File: config.mk
export PLATFORM = ihp-sg13g2
export DESIGN_NAME = mem_req_arbiter
export DESIGN_NICKNAME = d
export VERILOG_FILES = /design/src/rtl/mem_req_arbiter.sv
export SDC_FILE = /design/constraint.sdc
export NUM_CORES = 1
export LEC_CHECK = 0
export BUFFER_PORTS_ARGS = -buffer_cell sg13g2_buf_2
export CORE_MARGIN = 20
export CORE_UTILIZATION = 50
export CTS_BUF_LIST = sg13g2_buf_8 sg13g2_buf_16
export CTS_CLUSTER_DIAMETER = 30
export DETAILED_ROUTE_END_ITERATION = 12
export PLACE_DENSITY_LB_ADDON = 0.05
export SLEW_MARGIN = 40
export SYNTH_ARGS = -nofsm -noshare
export SYNTH_HDL_FRONTEND = slang
export SYNTH_SLANG_ARGS = --single-unit
File: constraint.sdc
create_clock -name clk -period 1.6 [get_ports clk]
set_input_delay 0.16 -clock clk [delete_from_list [all_inputs] [get_ports clk]]
set_output_delay 0.16 -clock clk [all_outputs]
set_load 0.01 [all_outputs]
File: src/rtl/mem_req_arbiter.sv
`default_nettype none
// ============================================================================
//  Module      : mem_req_arbiter
//  Description : Two-requester arbiter in front of a single shared memory
//                port. Grants one cache-line request at a time, alternating
//                under contention. Each transaction runs IDLE -> BUSY -> DONE.
//                Optional feature macro: MEM_ARB_TIMEOUT_EN (bounds the wait
//                for mem_ready to TIMEOUT_CYCLES BUSY cycles).
//  Revision    : 1.0 - initial release
// ============================================================================
module mem_req_arbiter #(
    parameter int ADDR_W         = 32,
    parameter int LINE_W         = 128,
    parameter int TIMEOUT_CYCLES = 64
) (
    input  logic              clk,
    input  logic              rst,
    input  logic              req0_valid,
    input  logic              req0_rw,
    input  logic [ADDR_W-1:0] req0_addr,
    input  logic [LINE_W-1:0] req0_data,
    input  logic              req1_valid,
    input  logic              req1_rw,
    input  logic [ADDR_W-1:0] req1_addr,
    input  logic [LINE_W-1:0] req1_data,
    output logic              res0_ready,
    output logic              res0_err,
    output logic [LINE_W-1:0] res0_data,
    output logic              res1_ready,
    output logic              res1_err,
    output logic [LINE_W-1:0] res1_data,
    output logic              mem_valid,
    output logic              mem_rw,
    output logic [ADDR_W-1:0] mem_addr,
    output logic [LINE_W-1:0] mem_wdata,
    input  logic              mem_ready,
    input  logic [LINE_W-1:0] mem_rdata
);

    typedef enum logic [1:0] {
        S_IDLE = 2'd0,
        S_BUSY = 2'd1,
        S_DONE = 2'd2
    } state_t;

    state_t              state_q, state_d;
    logic                owner_q, owner_d;
    logic                last_q, last_d;
    logic                rw_q, rw_d;
    logic [ADDR_W-1:0]   addr_q, addr_d;
    logic [LINE_W-1:0]   wdata_q, wdata_d;
    logic [LINE_W-1:0]   res0_data_q, res0_data_d;
    logic [LINE_W-1:0]   res1_data_q, res1_data_d;
    logic                w_grant;

`ifdef MEM_ARB_TIMEOUT_EN
    localparam int              CNT_W      = $clog2(TIMEOUT_CYCLES + 1);
    localparam logic [CNT_W-1:0] C_TMO_LAST = CNT_W'(TIMEOUT_CYCLES - 1);
    logic [CNT_W-1:0]   cnt_q, cnt_d;
    logic               err_q, err_d;
`endif

    // Lone requester wins; under contention the one not served last wins.
    assign w_grant = req1_valid & (~req0_valid | ~last_q);

    // Next-state, capture and completion logic.
    always_comb begin
        state_d     = state_q;
        owner_d     = owner_q;
        last_d      = last_q;
        rw_d        = rw_q;
        addr_d      = addr_q;
        wdata_d     = wdata_q;
        res0_data_d = res0_data_q;
        res1_data_d = res1_data_q;
`ifdef MEM_ARB_TIMEOUT_EN
        cnt_d       = cnt_q;
        err_d       = err_q;
`endif
        case (state_q)
            S_IDLE: begin
                if (req0_valid || req1_valid) begin
                    state_d = S_BUSY;
                    owner_d = w_grant;
                    rw_d    = w_grant ? req1_rw   : req0_rw;
                    addr_d  = w_grant ? req1_addr : req0_addr;
                    wdata_d = w_grant ? req1_data : req0_data;
`ifdef MEM_ARB_TIMEOUT_EN
                    cnt_d   = '0;
`endif
                end
            end
            S_BUSY: begin
                if (mem_ready) begin
                    // Read data is captured even for writes; owner gets it.
                    state_d = S_DONE;
                    last_d  = owner_q;
                    if (owner_q) res1_data_d = mem_rdata;
                    else         res0_data_d = mem_rdata;
`ifdef MEM_ARB_TIMEOUT_EN
                    err_d   = 1'b0;
                end else if (cnt_q == C_TMO_LAST) begin
                    // Final permitted BUSY cycle expired: complete with error,
                    // leaving the owner's data register untouched.
                    state_d = S_DONE;
                    last_d  = owner_q;
                    err_d   = 1'b1;
                    cnt_d   = cnt_q + CNT_W'(1);
                end else begin
                    cnt_d   = cnt_q + CNT_W'(1);
`endif
                end
            end
            S_DONE: begin
                state_d = S_IDLE;
            end
            default: begin
                state_d = S_IDLE;
            end
        endcase
    end

    // State and datapath registers with synchronous reset.
    always_ff @(posedge clk) begin
        if (rst) begin
            state_q     <= S_IDLE;
            owner_q     <= 1'b0;
            last_q      <= 1'b1;
            rw_q        <= 1'b0;
            addr_q      <= '0;
            wdata_q     <= '0;
            res0_data_q <= '0;
            res1_data_q <= '0;
`ifdef MEM_ARB_TIMEOUT_EN
            cnt_q       <= '0;
            err_q       <= 1'b0;
`endif
        end else begin
            state_q     <= state_d;
            owner_q     <= owner_d;
            last_q      <= last_d;
            rw_q        <= rw_d;
            addr_q      <= addr_d;
            wdata_q     <= wdata_d;
            res0_data_q <= res0_data_d;
            res1_data_q <= res1_data_d;
`ifdef MEM_ARB_TIMEOUT_EN
            cnt_q       <= cnt_d;
            err_q       <= err_d;
`endif
        end
    end

    assign mem_valid  = (state_q == S_BUSY);
    assign mem_rw     = rw_q;
    assign mem_addr   = addr_q;
    assign mem_wdata  = wdata_q;

    assign res0_ready = (state_q == S_DONE) & ~owner_q;
    assign res1_ready = (state_q == S_DONE) &  owner_q;
    assign res0_data  = res0_data_q;
    assign res1_data  = res1_data_q;

`ifdef MEM_ARB_TIMEOUT_EN
    assign res0_err   = res0_ready & err_q;
    assign res1_err   = res1_ready & err_q;
`else
    // No timeout: the error flag can never be raised. The comparison is a
    // constant 0 that keeps TIMEOUT_CYCLES referenced in this build.
    assign res0_err   = (TIMEOUT_CYCLES < 0);
    assign res1_err   = (TIMEOUT_CYCLES < 0);
`endif

endmodule
`default_nettype wire

# Yosys cells after proc, flatten, opt, wreduce, memory -nomap -nowiden
# Cells that the tools add are included.
# Widths: inputs -> output; s select.
totals:
  elab_cells: 32
  reg_bits: 421
  inputBits: 455
  output_inout_bits: 422
op_classes:
  bitwise_logic: 7
  reduce_logical: 7
  muxes: 6
  n_eq_ne: 4
ops:
  columns: ["operator", "count"]
  rows:
  - ["$mux 128", 1]
  - ["$mux 32", 1]
  - ["$reduce_and 2->1", 3]
  - ["$reduce_and 3->1", 2]
  - ["$mux 2", 2]
  - ["$pmux 2 s2", 1]
  - ["$and 1x1->1", 3]
  - ["$not 1->1", 3]
  - ["$eq 2x1->1 const B", 1]
  - ["$eq 2x2->1 const B", 1]
  - ["$logic_not 2->1", 1]
  - ["$ne 2x1->1 const B", 1]
  - ["$ne 2x2->1 const B", 1]
  - ["$logic_or 1x1->1", 1]
  - ["$mux 1", 1]
  - ["$or 1x1->1", 1]

# Longest topological paths before layout
# Gate-level depths: netlist of run 1.
depth:
  depth_word: 4
  ltp_mapped: 8
  mapped_depth_nobuf: 3

# Worst setup path before layout of run 1
# OpenSTA, ideal clock, no wires.
synth_path:
  kind: "register -> register"
  startpoint: "register state_q[1]"
  endpoint: "register res1_data_q[100] (netlist: res1_data[100])"
  path_stages_with_launch: 9
  slack_ns: 0.563
  setup_ns: 0.118
  t_arrival_ns: 0.919
  n_path_buf: 5
  path_cell_list: "dfrbpq_1 > buf_8 > nand3b_1 > buf_4 > or2_1 > buf_8 > buf_16 > buf_16 > mux2_1"
synth_via:
  elab_chain_len: 2
synth_lines:
  columns: ["item", "line", "text"]
  rows:
  - ["from (decl)", "46", "state_t state_q, state_d;"]
  - ["from (signal assigned)", "139", "state_q <= state_d;"]
  - ["$eq 2x1->1", "80", "case (state_q)"]
  - ["$reduce_and 3->1 (no line)", null, null]
  - ["to (signal assigned)", "146", "res1_data_q <= res1_data_d;"]
  - ["to (decl)", "53", "logic [LINE_W-1:0] res1_data_q, res1_data_d;"]
# Every way passes these cells.
# A chain may end at the register's enable or synchronous reset.

# Worst setup path in the final report of run 1
layout_path:
  startpoint: "register state_q[0]"
  endpoint: "register res0_data_q[81] (netlist: res0_data[81])"
layout_via:
  elab_chain_len: 2
layout_lines:
  columns: ["item", "line", "text"]
  rows:
  - ["$eq 2x1->1", "80", null]
  - ["$reduce_and 3->1 (no line)", null, null]
  - ["to (signal assigned)", "145", "res0_data_q <= res0_data_d;"]
  - ["to (decl)", "52", "logic [LINE_W-1:0] res0_data_q, res0_data_d;"]
# Every way passes these cells.

==> flow_summary.yaml, run 1 <==
run_status:
  status: "finished with violations"
  violations: "max-fanout violations"
clock_network:
  path_clk_slew_ns: 0.02
  clock-sinks: 421
  cts_resized: 0
  numCtsBuffers: 176
  cts_root_buffer: "buf_16"
  clock_latency_ns: 0.39
  cts.hold.buffers_added: 175
  cts_buffer_depth: 4
  h-tree-depth: 5
  post_cts.repair.setup_buffers: 0
  cts_tree: "built"
detailed_routing:
  avgViaCountPerCell: 5.895
  drcViolationCount: 0
  drt-total-wl_mm: 140.6
  avgRoutedWirePerCell_um: 34.68
  vias: 23890
  detail-route-antenna-nets: 0
  firstDrtPassIters: 5
  drtIter0Drc: 2040
final_layout:
  drive_gt1_share_pct: 29.43
  nFillCells: 2848
  seq_area_um2: 20620
  diodes: 0
  multi_input_area_um2: 15900
  design_area_um2: 63840
  fin_nets: 4426
  syn_to_final_growth_pct: 58.32
power_and_ir_drop:
  p_leak_uw: 1.641
  ir_drop_mv: 16.25
  powerDensity_nw_per_um2: 650.4
worst_setup_path:
  start_kind: "register"
  cp_max_fo: 8
  endpoint_kind: "register"
  crit_type: "reg2reg"
  worstPathRequired_ns: 1.87
  crit_arrival_ns: 1.73
yosys:
  yosysMostFrequentCell: "dfrbpq_1"
  syn_inst: 2133
  ys_seq_area_share_pct: 51.15
  netlist.area_leader.share_pct: 51.15
  ys.warnings.count: 1
  yosysTopAreaCell: "dfrbpq_1"
  synth_cell_type_count: 23
  avgSynthCellArea_um2: 18.90
  synth_seq_cells: 421
  ys.flop_type: "dfrbpq_1"
  syn_area_um2: 40320
  synthTopCellsByCount: "dfrbpq_1 (421), nor2b_1 (385), a221oi_1 (322)"
  synthTopCellsByArea: "dfrbpq_1 (51%), a221oi_1 (12%), mux2_1 (12%)"
global_routing:
  grt_max_degree: 17
  grt_pass1_vias: 23960
  grtUsageTotal_pct: 16.79
  overflow: 0
  antenna_found_initial: 0
  grt_pass1_wl_mm: 196.0
timing:
  hold_viol: 0
  fin_crit_sh_pct: 91.12
  setup_viol: 0
  max_freq_ghz: 0.6859
  worst_slew_pin_slew_ns: 0.3306
  finalCriticalPeriod_ns: 1.458
  fin_setup_tns_ns: 0
  skew_ns: 0.01347
  rsz0062_at_grt: "no"
  drv_fanout: 1
  slew_viol_final: 0
  relSlewSlack_pct: 86.82
job:
  max_cap_viol_count: 0
floorplanning:
  io_pins: 877
  die_area_um2: 105000
  rows: 74
  num_tap_cells: 0
  die_w_um: 324.0
  die_h_um: 324.0
  start_util_pct: 50.82
  coreArea_um2: 79350
place:
  portBuffers: 874
  placedInstanceArea_um2: 51960
  hpwlAfterDp_mm: 107.4
  gp_congestion: 0.6366
worst_hold_path:
  min_path_type: "in2reg"
## power by group
group          total (uW)  internal [uW]  switching [uW]
combinational        3770           1790            1990
sequential          15400          15100             283
clock               22400          16700            5650
total               41500          33600            7920
## layer usage
| metal | track usage, % | wire, um | vias up |
|---|---|---|---|
| Metal5 | 0.3390 | 1070 | - |
| Metal4 | 2.034 | 10760 | 58 |
| Metal3 | 26.49 | 61730 | 1322 |
| Metal2 | 39.74 | 67010 | 11220 |
| Metal1 | - | - | 11300 |
## metrics by stage
step,total power (uW),setup WS [ns],cells,hold slack [ns],util [%]
after floorplan,17160,0.5628,2554,0.2785,-
after global placement,18680,0.1954,3601,0.2896,65.47
after detailed placement,18750,0.08140,3603,0.2949,65.48
after CTS,41290,0.1410,4038,0.0004835,80.14
after global routing,42400,0.06514,4053,0.0006345,80.45
final,41520,0.1421,4053,0.04039,80.45
## path summary, 6_finish.rpt
check,from,endpoint,slack [ns],depth (start not counted)
min,mem_ready,state_q[0]$_SDFFE_PP0P_,0.04,3
min reg2reg,mem_wdata[94]$_SDFFE_PP0P_,mem_wdata[94]$_SDFFE_PP0P_,0.30,2
max,state_q[0]$_SDFFE_PP0P_,res0_data[81]$_SDFFE_PP0P_,0.14,7
max reg2reg,state_q[0]$_SDFFE_PP0P_,res0_data[81]$_SDFFE_PP0P_,0.14,7
## worst max-delay path, stage by stage, from the launching register on
cell	delay [ns]
dfrbpq_1	0.22
nand3b_1	0.19
nor2_2	0.09
buf_2	0.13
buf_2	0.14
buf_1	0.12
buf_1	0.23
mux2_1	0.21
## cell type report
cell class / count / share of cell area (%)
timing repair buffer: 1480 / 22.82
clock buffer: 187 / 12.98
inverter: 165 / 1.407
tie: 423 / 4.809
multi-input combinational: 1304 / 24.91
sequential: 421 / 32.31
clock inverter: 73 / 0.7645
## cell usage in the layout, fill, tap and decap left out, drive strengths merged
cell type / instances
and2: 162
nand3: 1
tiehi: 421
nand2: 2
a21oi: 3
nor3: 2
mux2: 256
dlygate4sd3: 190
a221oi: 322
or2: 2
nor2b: 385
nand2b: 2
nor2: 4
o21ai: 162
inv: 238
tielo: 2
nand3b: 1
buf: 1477
dfrbpq: 421
## sequential cells by signal (all words and copies together) (netlist names)
name,count
res0_data,128
res1_data,128
owner_q,1
mem_rw,1
mem_wdata,128
last_q,1
mem_addr,32
state_q,2
## kinds of logic (layout without fill, tap and decap cells)
group,Yosys count,after routing,share of synthesized area (%)
and+or+nand+nor,561,561,12.61
AOI/OAI and AO/OA,487,487,15.30
DFF,421,421,51.15
buffers and inverters,406,1905,9.382
muxes,256,256,11.52
other,2,423,0.03600
No activity file was read; power rests on OpenSTA's default activity.
==> inputs of run 2 (changes only) <==
Settings changed: CORE_MARGIN 20 to default, GPL_TIMING_DRIVEN from default to 0, MAX_ROUTING_LAYER from default to Metal4.
==> run 2 against run 1 <==
The run still ends with max-fanout violations unresolved. First-iteration DRC count is 25% higher. Maximum frequency is 8.5% lower. Total power is 1.2% higher. Highest routed layer is now Metal4. Largest power group unchanged. Setup slack worse by 0.13 ns. Via count is 6.3% higher. Sequential share of layout area is 0.78 points lower.
==> flow_summary.yaml, run 2 (synthesis gave the netlist of run 1 again) <==
run_status:
  status: "finished with violations"
  violations: "max-fanout violations"
worst_setup_path:
  worstRegToRegCells: 10
  r2r-start: "state_q[1]$_SDFFE_PP0P_"
  cp_slowest_cell: "a221oi_1"
  crit_buf_inv: 10
  endpoint_kind: "register"
  crit_arrival_ns: 1.82
  slowest_delay_ns: 0.21
  worstPathCellList: "buf_2 > buf_8 > buf_2 > inv_1 > buf_8 > buf_2 > buf_8 > buf_2 > buf_2 > buf_1 > a221oi_1 > a221oi_1"
  rrSetupSlack_ns: 0.03
  worstPathRequired_ns: 1.83
  crit_family: "buffers and inverters"
  cp_common_cell: "buf_2"
  cp_max_fo: 8
  start_kind: "input pin"
  crit_type: "in2reg"
  r2r-end: "mem_wdata[61]$_SDFFE_PP0P_"
place:
  gp_congestion: 0.7802
  place_ws_ns: -0.6176
  hpwlAfterDp_mm: 114.8
  placedInstanceArea_um2: 52950
  portBuffers: 873
floorplanning:
  die_area_um2: 101800
  start_util_pct: 50.82
  coreArea_um2: 79350
  io_pins: 877
  num_tap_cells: 0
  die_h_um: 319.0
  die_w_um: 319.0
  rows: 74
global_routing:
  overflow: 0
  antenna_found_initial: 0
  grt_max_degree: 17
  grtUsageTotal_pct: 26.34
  grt_pass1_wl_mm: 215.3
  grt_pass1_vias: 24660
final_layout:
  final_common_cell: "buf_2"
  drive_gt1_share_pct: 31.41
  design_area_um2: 65430
  seq_area_um2: 20620
  layout_common_cells: "buf_2 (1010), dfrbpq_1 (421), tiehi (421), nor2b_1 (385), a221oi_1 (322)"
  fin_nets: 4506
  syn_to_final_growth_pct: 62.26
  diodes: 0
  nFillCells: 2728
  multi_input_area_um2: 15900
clock_network:
  h-tree-depth: 5
  post_cts.repair.setup_buffers: 0
  clock_latency_ns: 0.40
  clock-sinks: 421
  path_clk_slew_ns: 0.02
  cts_tree: "built"
  cts_buffer_depth: 4
  numCtsBuffers: 175
  cts_root_buffer: "buf_16"
timing:
  skew_ns: 0.01095
  max_freq_ghz: 0.6279
  drv_fanout: 1
  slew_viol_final: 0
  relSlewSlack_pct: 86.47
  fin_crit_sh_pct: 99.55
  worst_slew_pin_slew_ns: 0.3393
  setup_viol: 0
  fin_ws_ns: 0.007270
  rsz0062_at_grt: "no"
  hold_viol: 0
  finalCriticalPeriod_ns: 1.593
detailed_routing:
  avgViaCountPerCell: 6.141
  vias: 25400
  avgRoutedWirePerCell_um: 37.43
  detail-route-antenna-nets: 0
  drtIter0Drc: 2555
  firstDrtPassIters: 5
  drcViolationCount: 0
  drt-total-wl_mm: 154.8
power_and_ir_drop:
  p_leak_uw: 1.579
  clockPowerShare_pct: 53.7
  p_seq_share_pct: 36.5
  p_sw_uw: 8214
  ir_drop_mv: 18.32
  powerDensity_nw_per_um2: 642.5
  p_int_uw: 33820
  combPwrFrac_pct: 9.9
  swShare_pct: 19.54
worst_hold_path:
  min_path_type: "in2reg"
  whs_path_depth: 3
  hold_start: "mem_rdata[23]"
  holdPathEnd: "res1_data[23]$_SDFFE_PP0P_"
job:
  max_cap_viol_count: 0
==> run 2: changes by cell type in the layout (fill, tap and decap cells not counted), moves of 7 or more <==
cell	before	now
dlygate4sd3_1	190	220
buf_4	18	25
buf_8	27	38
buf_2	927	1010
buf_1	327	271
buf_16	178	187
==> run 2: power groups by stage <==
| stage | registers, uW | clock network, uW | logic [uW] |
|---|---|---|---|
| floorplan | 15500 | 0 | 1700 |
| global placement | 15400 | 0 | 3280 |
| detailed placement | 15400 | 0 | 3550 |
| CTS | 15300 | 22400 | 3910 |
| global route | 15400 | 23100 | 4370 |
| finish | 15300 | 22600 | 4150 |
==> run 2: final cells by class <==
type                    instances  area share (%)
repair buffers               1320           20.24
tie cells                     423           4.692
multi-input cells            1304           24.30
plain buffers                 241           4.409
inverters                     165           1.373
clock inverters                72          0.7210
flip-flops and latches        421           31.52
clock buffers                 190           12.74
==> run 2: tightest hold or removal path, delay by kind of cell <==
family,cells,cell delay [ns]
mux,1,0.11
buf+inv,1,0.06
simple gates,1,0.08
==> run 2: worst max path at each step <==
stage,from,to,slack [ns],cells past startpoint
final,req1_valid,mem_wdata[61]$_SDFFE_PP0P_,0.007,12
after global placement,rst,res1_data[39]$_SDFFE_PP0P_,0.40,5
after global routing,state_q[1]$_SDFFE_PP0P_,mem_wdata[125]$_SDFFE_PP0P_,0.003,10
after CTS,req1_valid,mem_wdata[113]$_SDFFE_PP0P_,0.0001,12
after floorplan,state_q[1]$_SDFFE_PP0P_,res1_data[100]$_SDFFE_PP0P_,0.56,8
after detailed placement,req1_valid,mem_wdata[94]$_SDFFE_PP0P_,-0.62,12
==> run 2: stage by stage <==
stage / setup TNS, ns / std cells / utilization (%) / hold slack, ns / total power (uW)
after floorplan: 0 / 2554 / - / 0.2785 / 17160
after global placement: 0 / 3427 / 64.65 / 0.2925 / 18650
after detailed placement: -104.03 / 3654 / 66.72 / 0.2935 / 18930
after CTS: 0 / 4122 / 82.10 / 0.00002293 / 41600
after global routing: 0 / 4136 / 82.46 / -0.002633 / 42810
final: 0 / 4136 / 82.46 / 0.04769 / 42040
==> run 2: what timing repair did <==
action                                  4_1_cts  5_1_grt
hold endpoints to repair                    223       17
endpoints found under the setup margin      128       85
hold buffers                                206       14
gates resized for setup                      15       25
pin swaps                                     0        1
cloned                                        0        0
==> run 2: routing by layer <==
metal	global-route usage (%)	wire [um]
Metal3	29.19	66540
Metal2	46.99	73230
Metal5	-	0
Metal4	2.078	15040
